## src/rtl/serial_full_adder.sv

```systemverilog
// Bit-serial adder: one full-adder cell walks the operands LSB-first, one bit per clock.
// Optional OVERFLOW_EN macro adds the ovf port (two's-complement overflow of the result).
//
// state | meaning
// ------+---------------------------------------------------------------
// IDLE  | waiting for operands; in_ready high
// RUN   | one operand bit added per clock, LSB first
// DONE  | result presented on sum/c_out; waits for out_ready
module serial_full_adder #(
    parameter int WIDTH = 8
) (
    input  logic             clk,
    input  logic             rst,
    input  logic             in_valid,
    output logic             in_ready,
    input  logic [WIDTH-1:0] a,
    input  logic [WIDTH-1:0] b,
    input  logic             c_in,
    output logic             out_valid,
    input  logic             out_ready,
    output logic [WIDTH-1:0] sum,
    output logic             c_out,
`ifdef OVERFLOW_EN
    output logic             ovf,
`endif
    output logic             busy
);

    localparam int CW = (WIDTH > 1) ? $clog2(WIDTH) : 1;

    typedef enum logic [1:0] {
        IDLE = 2'd0,
        RUN  = 2'd1,
        DONE = 2'd2
    } state_t;

    state_t           state_q;
    state_t           state_d;
    logic [WIDTH-1:0] a_sh;
    logic [WIDTH-1:0] b_sh;
    logic [WIDTH-1:0] sum_sh;
    logic [WIDTH-1:0] sum_next;
    logic             carry;
    logic             carry_next;
    logic             bit_s;
    logic [CW-1:0]    cnt;
    logic             last_bit;

    assign bit_s      = a_sh[0] ^ b_sh[0] ^ carry;
    assign carry_next = (a_sh[0] & b_sh[0]) | (a_sh[0] & carry) | (b_sh[0] & carry);
    assign last_bit   = (cnt == CW'(WIDTH - 1));

    // New bit enters at the MSB so that after WIDTH shifts the LSB lands at bit 0.
    generate
        if (WIDTH == 1) begin : g_sum_w1
            assign sum_next = bit_s;
        end else begin : g_sum_wn
            assign sum_next = {bit_s, sum_sh[WIDTH-1:1]};
        end
    endgenerate

    always_comb begin
        state_d = state_q;
        case (state_q)
            IDLE: if (in_valid)  state_d = RUN;
            RUN:  if (last_bit)  state_d = DONE;
            DONE: if (out_ready) state_d = IDLE;
            default:             state_d = IDLE;
        endcase
    end

    always_ff @(posedge clk) begin
        if (rst) begin
            state_q <= IDLE;
            a_sh    <= '0;
            b_sh    <= '0;
            sum_sh  <= '0;
            carry   <= 1'b0;
            cnt     <= '0;
            sum     <= '0;
            c_out   <= 1'b0;
`ifdef OVERFLOW_EN
            ovf     <= 1'b0;
`endif
        end else begin
            state_q <= state_d;
            case (state_q)
                IDLE: begin
                    if (in_valid) begin
                        a_sh  <= a;
                        b_sh  <= b;
                        carry <= c_in;
                        cnt   <= '0;
                    end
                end
                RUN: begin
                    a_sh   <= a_sh >> 1;
                    b_sh   <= b_sh >> 1;
                    sum_sh <= sum_next;
                    carry  <= carry_next;
                    cnt    <= cnt + CW'(1);
                    if (last_bit) begin
                        sum   <= sum_next;
                        c_out <= carry_next;
`ifdef OVERFLOW_EN
                        // carry into the MSB cell vs. carry out of it
                        ovf   <= carry ^ carry_next;
`endif
                    end
                end
                default: ;
            endcase
        end
    end

    assign in_ready  = (state_q == IDLE);
    assign out_valid = (state_q == DONE);
    assign busy      = (state_q != IDLE);

endmodule

```

## config.mk

```make
export PLATFORM = ihp-sg13g2
export DESIGN_NAME = serial_full_adder
export DESIGN_NICKNAME = d
export VERILOG_FILES = /design/src/rtl/serial_full_adder.sv
export SDC_FILE = /design/constraint.sdc
export NUM_CORES = 1
export LEC_CHECK = 0
export BUFFER_PORTS_ARGS = -buffer_cell sg13g2_buf_4
export CELL_PAD_IN_SITES_DETAIL_PLACEMENT = 0
export CELL_PAD_IN_SITES_GLOBAL_PLACEMENT = 1
export CORE_ASPECT_RATIO = 0.5
export CORE_MARGIN = 24
export CORE_UTILIZATION = 41
export CTS_BUF_LIST = sg13g2_buf_2
export DETAILED_ROUTE_END_ITERATION = 8
export PLACE_DENSITY_LB_ADDON = 0.1
export SLEW_MARGIN = 25
export SYNTH_ARGS = -nofsm -noshare
export SYNTH_HDL_FRONTEND = slang
export SYNTH_SLANG_ARGS = --single-unit
export TNS_END_PERCENT = 5
```

## constraint.sdc

```tcl
create_clock -name clk -period 0.9 [get_ports clk]
set_clock_uncertainty 0.05 [all_clocks]
set_input_delay 0.18 -clock clk [delete_from_list [all_inputs] [get_ports clk]]
set_output_delay 0.18 -clock clk [all_outputs]
set_load 0.005 [all_outputs]
```

==> out/qor.tcl, run 1 <==
set qor(routed-via-count) 1561
set qor(crit_path_max_incr_delay_ps) 200
set qor(cp_max_fo) 3
set qor(outcome) {finished with violations}
set qor(dieWidth_um) 177
set qor(grt_setup_unrepaired) {yes}
set qor(ff2ff_path_depth) 7
set qor(mostFrequentLayoutCell) {sg13g2_tiehi}
set qor(worstSetupPathType) {flop to output pin}
set qor(drt-vias-per-instance) 5.07
set qor(crit-reg2reg-launch) {state_q[1]$_SDFFE_PP0P_}
set qor(postSynthRegisterBits) 38
set qor(violations_in_the_final_reports) {setup timing}
set qor(first_pass_grt_wire_length_um) 9880
set qor(h_tree_depth) 3
set qor(timing.critical_path.cells) {buf_8 > buf_8 > or2_2 > inv_2 > buf_8}
set qor(reg2reg_to) {cnt[1]$_SDFFE_PP0P_}
set qor(wl_metal2_um) 3530
set qor(max_cap_viol_count) 0
set qor(synthMuxAreaShare) 0.0797
set qor(gp_routability_congestion) 0.480
set qor(groute.usage.overall) 0.0459
set qor(final_routed_drc_violation_total) 0
set qor(finalCriticalPeriod_ps) 1080
set qor(post-synth-top-area-fraction) 0.545
set qor(power_report.internal_total_mw) 2.75
set qor(hold_buffer_count_at_cts) 0
set qor(netlist_area_um2) 3410
set qor(worst_setup_path_startpoint) {state_q[1]$_SDFFE_PP0P_}
set qor(cp_num_buf_inv) 4
set qor(cp.arrival_ps) 850
set qor(worst_pin_slew_ps) 171
set qor(endpoint_kind_of_the_worst_setup_timing_path) {output pin}
set qor(synth.top_cells.by_area) {sg13g2_dfrbpq_1 55%, sg13g2_mux2_1 8.0%, sg13g2_nand2_1 7.2%}
set qor(filler_cell_count) 445
set qor(clock_power_share) 0.177
set qor(timing.critical_path.max_delay_family) {buffers and inverters}
set qor(synthesis.yosys.warnings) 1
set qor(top_library_cells_by_usage_in_the_layout_fill_and_taps_aside) {38 x sg13g2_tiehi, 37 x sg13g2_dfrbpq_1, 34 x sg13g2_buf_4}
set qor(power_density_over_the_cells_nw_per_um2) 719
set qor(wire_per_inst_um) 20.6
set qor(power.switching_mw) 0.567
set qor(routed-wl-metal3_um) 2770
set qor(first_global_vias) 1629
set qor(worst_ir_drop_vdd_v) 0.00454
set qor(dpl.hpwl_um) 4790
set qor(drtAntennaViolNets) 0
set qor(rows) 16
set qor(timing.hold.worst.start) {rst}
set qor(compound_gate_portion_of_the_synthesized_area) 0.0908
set qor(timing.critical_path.mode_cell) {sg13g2_buf_8}
set qor(detail_route.iter0.violations) 55
set qor(finish.net_count) 329
set qor(power.share.switching) 0.171
set qor(startpoint_type) {flop}
set qor(hp-class) {input port to flop}
set qor(synth_comb_area_leader) {simple AND/OR/NAND/NOR gates}
set qor(first_drt_pass_iteration_count) 4
set qor(tapCellCount) 0
set qor(cts_max_path_buffers) 2
set qor(clock_latency_ps) 250
set qor(flow.area_growth_from_synthesis_pct) 34.9
set qor(cp_data_required_time_ps) 670
set qor(tritoncts.num_buffers) 9
set qor(design.core.area_um2) 7780
set qor(initial_antenna_violation_count) 0
set qor(cts_tree) {done}
set qor(worst-path-stages) 5
set qor(timing_hold_violations_final) 0
set qor(globalRoute.totalOverflow) 0
set qor(timing.final.max_slew_violations) 0
set qor(maxSlewHeadroom) 0.932
set qor(synth_top_flop_cell) {sg13g2_dfrbpq_1}
set qor(drive_above_1_share) 0.234
set qor(crit_path_top_delay_cell) {sg13g2_dfrbpq_2}
set qor(combinationalPowerShare) 0.103
set qor(static-leakage-power_nw) 220
set qor(clock.fmax_mhz) 928
set qor(layout.cell_area.non_filler_um2) 4610
set qor(clock_sink_count) 38
set qor(maximum_number_of_pins_on_one_net_before_global_route_repair) 9
set qor(root_buffer_cell) {sg13g2_buf_2}
set qor(drt-total-wl_um) 6330
set qor(synthesis.area_per_instance_um2) 16.7
set qor(setup_ws_ps) -177
set qor(synth_xor_xnor_area_share) 0.00850
set qor(finalCritPeriodShare) 1.20
set qor(floorplan.initialDensity) 0.439
set qor(setup_viol_count_final) 35
set qor(die_h_um) 113
set qor(hold-path-cell-count) 2
set qor(synth.yosys.seq_area_share) 0.545
set qor(port_buffers) 32
set qor(reg2reg_slack_ps) -100
set qor(number_of_placed_i_o_pins) 33
set qor(placed_area_um2) 4370
set qor(cts.clk_slew.worst_paths_ps) 60
set qor(total_metal4_wirelength_after_detailed_routing_um) 41
set qor(number_of_distinct_library_cells_after_synthesis) 24
set qor(timing.critical_path.to) {in_ready}
set qor(die_area_um2) 19900
set qor(antenna_cells) 0
set qor(netlist.top_cell.by_area) {sg13g2_dfrbpq_1}
set qor(synth-simple-area-share) 0.227
set qor(timing.setup.tns_ps) -2270
set qor(synthesis.instances) 204
set qor(drv_fanout) 0
set qor(power_frac_seq) 0.721
[final cells by class]
type                    instances  area [um2]  area share
clock buffers                   9        81.6      0.0177
clock inverters                 2        10.9     0.00236
inverters                       6        34.5     0.00748
multi-input cells             147        1430       0.310
flip-flops and latches         38        1860       0.404
tie cells                      38         276      0.0599
repair buffers                 68         913       0.198
[Yosys cell counts (2+ instances only)]
cell	instances
sg13g2_nor2_1	34
sg13g2_o21ai_1	7
sg13g2_buf_1	5
sg13g2_a22oi_1	4
sg13g2_xnor2_1	2
sg13g2_nand2b_1	2
sg13g2_nor3_1	16
sg13g2_nand2_1	34
sg13g2_buf_2	4
sg13g2_inv_1	6
sg13g2_buf_4	2
sg13g2_mux2_1	15
sg13g2_nor2b_1	4
sg13g2_or2_2	2
sg13g2_a21oi_1	21
sg13g2_dfrbpq_1	38
[metrics by stage]
stage / power [mW] / cells / hold WS [ps] / utilization / setup slack (ps)
floorplan: 2.62 / 241 / 223 / - / -20.1
global placement: 2.74 / 294 / 233 / 0.562 / -21.8
detailed placement: 2.75 / 294 / 232 / 0.562 / -78.1
CTS: 3.33 / 307 / 17.7 / 0.582 / -193
global route: 3.45 / 308 / 1.57 / 0.592 / -242
finish: 3.31 / 308 / 32.1 / 0.592 / -177
[power by group through the flow]
stage,clock network (mW),registers (mW),logic (mW)
after detailed placement,0,2.43,0.321
after global routing,0.685,2.39,0.377
final,0.585,2.39,0.341
after CTS,0.614,2.39,0.329
after floorplan,0,2.42,0.197
after global placement,0,2.43,0.317
[cells by family (layout without fill, tap and decap cells)]
group                     count (synthesis)  count (layout)
muxes                                    15              15
other                                     1              38
buffers and inverters                    18              85
and+or+nand+nor                          97              97
xor gates and xnor gates                  2               2
DFF                                      38              38
AOI/OAI and AO/OA                        33              33
[per-layer routing]
layer / vias to the layer above / part of all wire / global-route usage
Metal4: 0 / 0.0065 / 0
Metal1: 875 / - / -
Metal5: - / 0 / 0
Metal3: 10 / 0.44 / 0.0740
Metal2: 676 / 0.56 / 0.114
[state kept, by name, summed over array words and instances (netlist names)]
signal	flops
sum_sh	7
c_out	1
cnt	3
a_sh	8
b_sh	8
carry	1
state_q	2
sum	8
[how the worst min path moves through the flow]
| stage | to | slack, ps |
|---|---|---|
| final | cnt[0]$_SDFFE_PP0P_ | 30 |
| after global routing | cnt[0]$_SDFFE_PP0P_ | 2 |
| after CTS | cnt[0]$_SDFFE_PP0P_ | 20 |
| after detailed placement | sum[0]$_SDFFE_PP0P_ | 230 |
| after global placement | sum[0]$_SDFFE_PP0P_ | 230 |
| after floorplan | sum[0]$_SDFFE_PP0P_ | 220 |
[repair_timing]
action	4_1_cts	5_1_grt
pin swaps	1	3
resized for setup	9	13
setup buffers	2	1
endpoints found under the setup margin	37	40
No activity file was read; power rests on OpenSTA's default activity.
==> run 2: changes to the inputs <==
==> constraint.sdc (replaced) <==
create_clock -name clk -period 0.9 [get_ports clk]
set_clock_uncertainty 0.05 [all_clocks]
set_input_delay 0.09 -clock clk [delete_from_list [all_inputs] [get_ports clk]]
set_output_delay 0.09 -clock clk [all_outputs]
set_load 0.005 [all_outputs]
==> run 2 against run 1 <==
Against the previous run:
- the run still ends with setup timing unresolved
- first-iteration DRC count increased by 20%
- wire length decreased by 1.3%
- die area did not move
- fmax increased by 8.7%
- clock-buffer cell count did not move
- critical path depth stayed put
- clock power hardly changed
- total power rose by 0.45%
- via count fell by 0.19%
- highest routed layer is now Metal5
- sequential cell count unchanged
- combinational power grew 4%
- sequential share of layout area decreased by 0.37 points
==> out/qor.tcl, run 2 (synthesis results as in run 1) <==
set qor(globalRoute.totalOverflow) 0 ;# unchanged
set qor(power.share.switching) 0.171 ;# about the same
set qor(startpoint_type) {flop} ;# unchanged
set qor(cts_max_path_buffers) 2 ;# unchanged
set qor(endpoint_kind_of_the_worst_setup_timing_path) {output pin} ;# unchanged
set qor(timing.critical_path.mode_cell) {sg13g2_buf_8} ;# unchanged
set qor(first_drt_pass_iteration_count) 4 ;# unchanged
set qor(reg2reg_slack_ps) -90 ;# was -100 ps
set qor(layout.cell_area.non_filler_um2) 4650 ;# was 4610 um2
set qor(hp-class) {input port to flop} ;# unchanged
set qor(drt-vias-per-instance) 5.01 ;# was 5.07
set qor(wire_per_inst_um) 20.1 ;# was 20.6 um
set qor(timing_hold_violations_final) 0 ;# unchanged
set qor(power_density_over_the_cells_nw_per_um2) 715 ;# was 719 nW/um2
set qor(detail_route.iter0.violations) 66 ;# was 55
set qor(reg2reg_to) {a_sh[5]$_SDFFE_PP0P_} ;# was cnt[1]$_SDFFE_PP0P_
set qor(biggest_regs) {a_sh: 8 flops, b_sh: 8 flops, sum: 8 flops} ;# unchanged
set qor(grt_setup_unrepaired) {yes} ;# unchanged
set qor(timing.hold.worst_endpoint) {carry$_SDFFE_PP0P_} ;# was cnt[0]$_SDFFE_PP0P_
set qor(timing.final.max_slew_violations) 0 ;# unchanged
set qor(worstSetupPathType) {flop to output pin} ;# unchanged
set qor(die_area_um2) 19900 ;# unchanged
set qor(tapCellCount) 0 ;# unchanged
set qor(hold-path-cell-count) 5 ;# was 2
set qor(drv_fanout) 0 ;# unchanged
set qor(initial_antenna_violation_count) 0 ;# unchanged
set qor(maxSlewHeadroom) 0.928 ;# was 0.932
set qor(drive_above_1_share) 0.238 ;# was 0.234
set qor(setup_viol_count_final) 32 ;# was 35
set qor(clock.fmax_mhz) 1010 ;# was 928 MHz
set qor(design.core.area_um2) 7780 ;# unchanged
set qor(max_cap_viol_count) 0 ;# unchanged
set qor(timing.critical_path.cells) {buf_8 > buf_8 > or2_2 > inv_2 > buf_8} ;# unchanged
set qor(cp_max_fo) 3 ;# unchanged
set qor(regArea_um2) 1870 ;# was 1860 um2
set qor(port_buffers) 32 ;# unchanged
set qor(dieWidth_um) 177 ;# unchanged
set qor(crit_path_top_delay_cell) {sg13g2_dfrbpq_2} ;# unchanged
set qor(power.switching_mw) 0.569 ;# was 0.567 mW
set qor(power_frac_seq) 0.718 ;# was 0.721
set qor(crit-reg2reg-launch) {state_q[0]$_SDFFE_PP0P_} ;# was state_q[1]$_SDFFE_PP0P_
set qor(top_library_cells_by_usage_in_the_layout_fill_and_taps_aside) {38 x sg13g2_tiehi, 36 x sg13g2_dfrbpq_1, 34 x sg13g2_nand2_1, 34 x sg13g2_buf_4, 32 x sg13g2_nor2_1} ;# was 38 x sg13g2_tiehi, 37 x sg13g2_dfrbpq_1, 34 x sg13g2_buf_4
set qor(clock_sink_count) 38 ;# unchanged
set qor(violations_in_the_final_reports) {setup timing} ;# unchanged
set qor(gp_routability_congestion) 0.480 ;# about the same
set qor(filler_cell_count) 427 ;# was 445
set qor(number_of_placed_i_o_pins) 33 ;# unchanged
set qor(drt-total-wl_um) 6250 ;# was 6330 um
set qor(routed-via-count) 1558 ;# was 1561
set qor(rows) 16 ;# unchanged
set qor(first_pass_grt_wire_length_um) 9890 ;# was 9880 um
set qor(finalCriticalPeriod_ps) 991 ;# was 1080 ps
set qor(drtAntennaViolNets) 0 ;# unchanged
set qor(dpl.hpwl_um) 4660 ;# was 4790 um
set qor(ff2ff_path_depth) 6 ;# was 7
set qor(h_tree_depth) 3 ;# unchanged
set qor(setup_ws_ps) -90.8 ;# was -177 ps
set qor(placed_area_um2) 4370 ;# about the same
set qor(mostFrequentLayoutCell) {sg13g2_tiehi} ;# unchanged
set qor(cts.clk_slew.worst_paths_ps) 60 ;# about the same
set qor(maximum_number_of_pins_on_one_net_before_global_route_repair) 9 ;# unchanged
set qor(final_routed_drc_violation_total) 0 ;# unchanged
set qor(cp.arrival_ps) 850 ;# about the same
set qor(worst_ir_drop_vdd_v) 0.00550 ;# was 0.00454 V
set qor(cp_data_required_time_ps) 760 ;# was 670 ps
set qor(worst_pin_slew_ps) 180 ;# was 171 ps
set qor(floorplan.initialDensity) 0.439 ;# unchanged
set qor(antenna_cells) 0 ;# unchanged
set qor(combinationalPowerShare) 0.107 ;# was 0.103
set qor(first_global_vias) 1657 ;# was 1629
set qor(root_buffer_cell) {sg13g2_buf_2} ;# unchanged
set qor(cts_tree) {done} ;# unchanged
set qor(crit_path_max_incr_delay_ps) 210 ;# was 200 ps
set qor(groute.usage.overall) 0.0456 ;# was 0.0459
set qor(clock_latency_ps) 260 ;# was 250 ps
set qor(outcome) {finished with violations} ;# unchanged
set qor(dp_slack_ps) -72.9 ;# was -78.1 ps
set qor(timing.hold.worst.start) {c_in} ;# was rst
set qor(finalCritPeriodShare) 1.10 ;# was 1.20
set qor(static-leakage-power_nw) 222 ;# was 220 nW
set qor(clock_power_share) 0.175 ;# was 0.177
set qor(flow.area_growth_from_synthesis_pct) 36.3 ;# was 34.9%
set qor(die_h_um) 113 ;# unchanged
set qor(multi_input_area_um2) 1430 ;# about the same
set qor(power_report.internal_total_mw) 2.76 ;# was 2.75 mW
set qor(timing.setup.tns_ps) -1580 ;# was -2270 ps
set qor(tritoncts.num_buffers) 9 ;# unchanged
set qor(finish.net_count) 332 ;# was 329
-- run 2: changes by cell type in the layout (fill, tap and decap cells not counted), sizes merged --
cell         delta
buf             +1
dlygate4sd3     +2
-- run 2: cell type report --
class | count | area share
clock inverter | 2 | 0.00234
timing repair buffer | 71 | 0.205
tie | 38 | 0.0593
inverter | 6 | 0.00741
sequential | 38 | 0.401
clock buffer | 9 | 0.0175
multi-input combinational | 147 | 0.308
-- run 2: repair_timing --
item                                    in CTS  in global routing
resized for setup                           17                  8
pin swaps                                    1                  2
hold buffers                                 2                  0
endpoints found under the setup margin      37                 40
endpoints found under the hold margin        3                  0
setup buffers                                2                  2
-- run 2: how the worst max path moves through the flow --
stage / end / start / cells after the start / slack, ps
6_report: in_ready / state_q[1]$_SDFFE_PP0P_ / 5 / -90
5_1_grt: in_ready / state_q[1]$_SDFFE_PP0P_ / 5 / -180
4_1_cts: in_ready / state_q[1]$_SDFFE_PP0P_ / 5 / -120
3_5_place_dp: a_sh[0]$_SDFFE_PP0P_ / state_q[0]$_SDFFE_PP0P_ / 6 / -70
3_3_place_gp: a_sh[5]$_SDFFE_PP0P_ / state_q[0]$_SDFFE_PP0P_ / 6 / -20
2_1_floorplan: sum[0]$_SDFFE_PP0P_ / state_q[0]$_SDFFE_PP0P_ / 6 / -20
-- run 2: worst max-delay path: cells and delay by family (launching register included) --
kind	cells	cell delay, ps
flops	1	210
buf+inv	4	260
simple gates	1	140
-- run 2: power by group through the flow --
stage	clock (mW)	combinational, mW	sequential, mW
final	0.582	0.355	2.39
after global routing	0.677	0.396	2.39
after CTS	0.615	0.340	2.39
after detailed placement	0	0.320	2.43
after global placement	0	0.316	2.43
after floorplan	0	0.197	2.42
-- run 2: metal layers --
| layer | vias up | routed length [um] | global-route usage |
|---|---|---|---|
| Metal2 | 656 | 3400 | 0.112 |
| Metal5 | - | 10 | 0 |
| Metal1 | 881 | - | - |
| Metal4 | 3 | 99 | 0 |
| Metal3 | 18 | 2740 | 0.0747 |
-- run 2: through the flow --
| step | cells | total power, mW | hold WS, ps | utilization |
|---|---|---|---|---|
| global route | 311 | 3.46 | 22.3 | 0.598 |
| CTS | 309 | 3.34 | 41.8 | 0.591 |
| global placement | 294 | 2.74 | 212 | 0.561 |
| detailed placement | 294 | 2.75 | 210 | 0.561 |
| finish | 311 | 3.33 | 58.4 | 0.598 |
| floorplan | 241 | 2.62 | 154 | - |
==> run 3: changes to the inputs <==
CORE_ASPECT_RATIO = 0.6   (was 0.5)
==> run 3 against run 2 <==
Against the previous run:
- the flow still finishes with violations (setup timing)
- sequential share of layout area shrank 0.46 points
- sequential power is essentially flat
- clock power decreased by 0.9%
- sequential cell count is the same
==> out/qor.tcl, run 3 (synthesis results as in run 1) <==
set qor(outcome) {finished with violations} ;# unchanged
set qor(violations_in_the_final_reports) {setup timing} ;# unchanged
set qor(cts.clk_slew.worst_paths_ps) 70 ;# was 60 ps
set qor(floorplan.initialDensity) 0.427 ;# was 0.439
set qor(finalCriticalPeriod_ps) 954 ;# was 991 ps
set qor(placed_area_um2) 4350 ;# was 4370 um2
set qor(setup_ws_ps) -53.9 ;# was -90.8 ps
set qor(cp.arrival_ps) 1050 ;# was 850 ps
set qor(rows) 18 ;# was 16
set qor(cts_max_path_buffers) 2 ;# unchanged
set qor(power_density_over_the_cells_nw_per_um2) 708 ;# was 715 nW/um2
set qor(design.core.area_um2) 8000 ;# was 7780 um2
set qor(die_area_um2) 19700 ;# was 19900 um2
set qor(filler_cell_count) 451 ;# was 427
set qor(die_h_um) 119 ;# was 113 um
set qor(first_pass_grt_wire_length_um) 10200 ;# was 9890 um
set qor(drv_fanout) 0 ;# unchanged
set qor(worst_pin_slew_ps) 191 ;# was 180 ps
set qor(wl_metal2_um) 3610 ;# was 3400 um
set qor(dpl.hpwl_um) 4940 ;# was 4660 um
set qor(layout.cell_area.non_filler_um2) 4710 ;# was 4650 um2
set qor(clock.fmax_mhz) 1050 ;# was 1010 MHz
set qor(final_routed_drc_violation_total) 0 ;# unchanged
set qor(tapCellCount) 0 ;# unchanged
set qor(hp-class) {input port to flop} ;# unchanged
set qor(maximum_number_of_pins_on_one_net_before_global_route_repair) 9 ;# unchanged
set qor(startpoint_type) {flop} ;# unchanged
set qor(finish.net_count) 332 ;# unchanged
set qor(finish.utilization) 0.588 ;# was 0.598
set qor(gp_routability_congestion) 0.457 ;# was 0.480
set qor(groute.usage.overall) 0.0458 ;# was 0.0456
set qor(cts_tree) {done} ;# unchanged
set qor(timing_hold_violations_final) 0 ;# unchanged
set qor(detail_route.iter0.violations) 69 ;# was 66
set qor(h_tree_depth) 3 ;# unchanged
set qor(flow.area_growth_from_synthesis_pct) 37.9 ;# was 36.3%
set qor(first_global_vias) 1706 ;# was 1657
set qor(worstSetupPathType) {flop to flop} ;# was flop to output pin
set qor(gr-usage-metal3) 0.0779 ;# was 0.0747
set qor(tritoncts.num_buffers) 9 ;# unchanged
set qor(static-leakage-power_nw) 231 ;# was 222 nW
set qor(routed-via-count) 1535 ;# was 1558
set qor(biggest_regs) {a_sh: 8 flops, b_sh: 8 flops, sum: 8 flops} ;# unchanged
set qor(grt_busiest_layer) {Metal2} ;# unchanged
set qor(cp_data_required_time_ps) 990 ;# was 760 ps
set qor(timing.final.max_slew_violations) 0 ;# unchanged
set qor(root_buffer_cell) {sg13g2_buf_2} ;# unchanged
set qor(worst_ir_drop_vdd_v) 0.0102 ;# was 0.00550 V
set qor(drt-vias-per-instance) 4.94 ;# was 5.01
set qor(totalPowerFinal_mw) 3.33 ;# about the same
set qor(max_cap_viol_count) 0 ;# unchanged
set qor(endpoint_kind_of_the_worst_setup_timing_path) {flop} ;# was output pin
set qor(metal4_routing_resource_usage_after_global_routing) 0 ;# unchanged
set qor(port_buffers) 32 ;# unchanged
set qor(grt_setup_unrepaired) {yes} ;# unchanged
set qor(clock_sink_count) 38 ;# unchanged
set qor(clock_latency_ps) 260 ;# about the same
set qor(top_library_cells_by_usage_in_the_layout_fill_and_taps_aside) {38 x sg13g2_tiehi, 36 x sg13g2_dfrbpq_1, 36 x sg13g2_buf_4} ;# was 38 x sg13g2_tiehi, 36 x sg13g2_dfrbpq_1, 34 x sg13g2_nand2_1, 34 x sg13g2_buf_4, 32 x sg13g2_nor2_1
set qor(drive_above_1_share) 0.283 ;# was 0.238
set qor(drtAntennaViolNets) 0 ;# unchanged
set qor(wire_per_inst_um) 20.7 ;# was 20.1 um
set qor(drt-total-wl_um) 6430 ;# was 6250 um
set qor(finalCritPeriodShare) 1.06 ;# was 1.10
set qor(cp_max_fo) 6 ;# was 3
set qor(first_drt_pass_iteration_count) 4 ;# unchanged
set qor(dieWidth_um) 166 ;# was 177 um
set qor(globalRoutemetal2Util) 0.109 ;# was 0.112
set qor(number_of_placed_i_o_pins) 33 ;# unchanged
set qor(setup_viol_count_final) 20 ;# was 32
set qor(maxSlewHeadroom) 0.924 ;# was 0.928
set qor(initial_antenna_violation_count) 0 ;# unchanged
set qor(antenna_cells) 0 ;# unchanged
set qor(globalRoute.totalOverflow) 0 ;# unchanged
set qor(fin_hold_ws_ps) 60.4 ;# was 58.4 ps
set qor(dp_slack_ps) -66.1 ;# was -72.9 ps
set qor(routed-wl-metal3_um) 2790 ;# was 2740 um
set qor(mostFrequentLayoutCell) {sg13g2_tiehi} ;# unchanged
set qor(total_metal4_wirelength_after_detailed_routing_um) 25 ;# was 99 um
[run 3: cell count changes in the layout (fill, tap and decap cells not counted), moves of 2 or more]
cell	delta
sg13g2_buf_1	-2
sg13g2_nor3_1	-4
sg13g2_buf_4	+2
sg13g2_nand2_2	+2
sg13g2_inv_1	-2
sg13g2_nand2_1	-2
sg13g2_inv_2	+2
sg13g2_nor3_2	+4
[run 3: path summary, 6_finish.rpt]
check | start | end | slack [ps] | cells after the start
worst max register to register | cnt[2]$_SDFFE_PP0P_ | c_out$_SDFFE_PP0P_ | -50 | 6
worst max-delay path | cnt[2]$_SDFFE_PP0P_ | c_out$_SDFFE_PP0P_ | -50 | 6
worst min register to register | sum[7]$_SDFFE_PP0P_ | sum[7]$_SDFFE_PP0P_ | 250 | 2
worst min-delay path | a[5] | a_sh[5]$_SDFFE_PP0P_ | 60 | 4
[run 3: final cells by class]
type | count | area [um2] | area share
repair buffers | 71 | 954 | 0.203
inverters | 6 | 38.1 | 0.00809
multi-input cells | 147 | 1480 | 0.315
clock inverters | 2 | 10.9 | 0.00231
flip-flops and latches | 38 | 1870 | 0.396
tie cells | 38 | 276 | 0.0586
clock buffers | 9 | 81.6 | 0.0173
[run 3: layer usage]
metal	up-vias	share of wire
Metal1	884	-
Metal4	0	0.0039
Metal5	-	0
Metal3	8	0.43
Metal2	643	0.56
[run 3: metrics by stage]
| step | setup TNS (ps) | cells |
|---|---|---|
| finish | -549 | 311 |
| global route | -2430 | 311 |
| CTS | -967 | 311 |
| detailed placement | -857 | 294 |
| global placement | -579 | 294 |
| floorplan | -196 | 241 |
[run 3: report_power, final]
group          switching [mW]  internal, mW
logic                   0.167         0.202
registers              0.0296          2.36
clock network           0.374         0.204
total                   0.570          2.76
[run 3: repair_timing]
item | CTS | global route
endpoints found under the setup margin | 33 | 40
hold endpoints to repair | 4 | 0
hold buffers | 2 | 0
gates resized for setup | 12 | 27
pin swaps | 3 | 4
setup buffers | 4 | 0
[run 3: worst max-delay path, cell delays in order, from the launching register on]
cell and delay (ps):
sg13g2_dfrbpq_1 200, sg13g2_nand4_1 140, sg13g2_buf_1 100, sg13g2_nor2_2 110, sg13g2_buf_8 110, sg13g2_and3_1 110
sg13g2_nor3_2 30
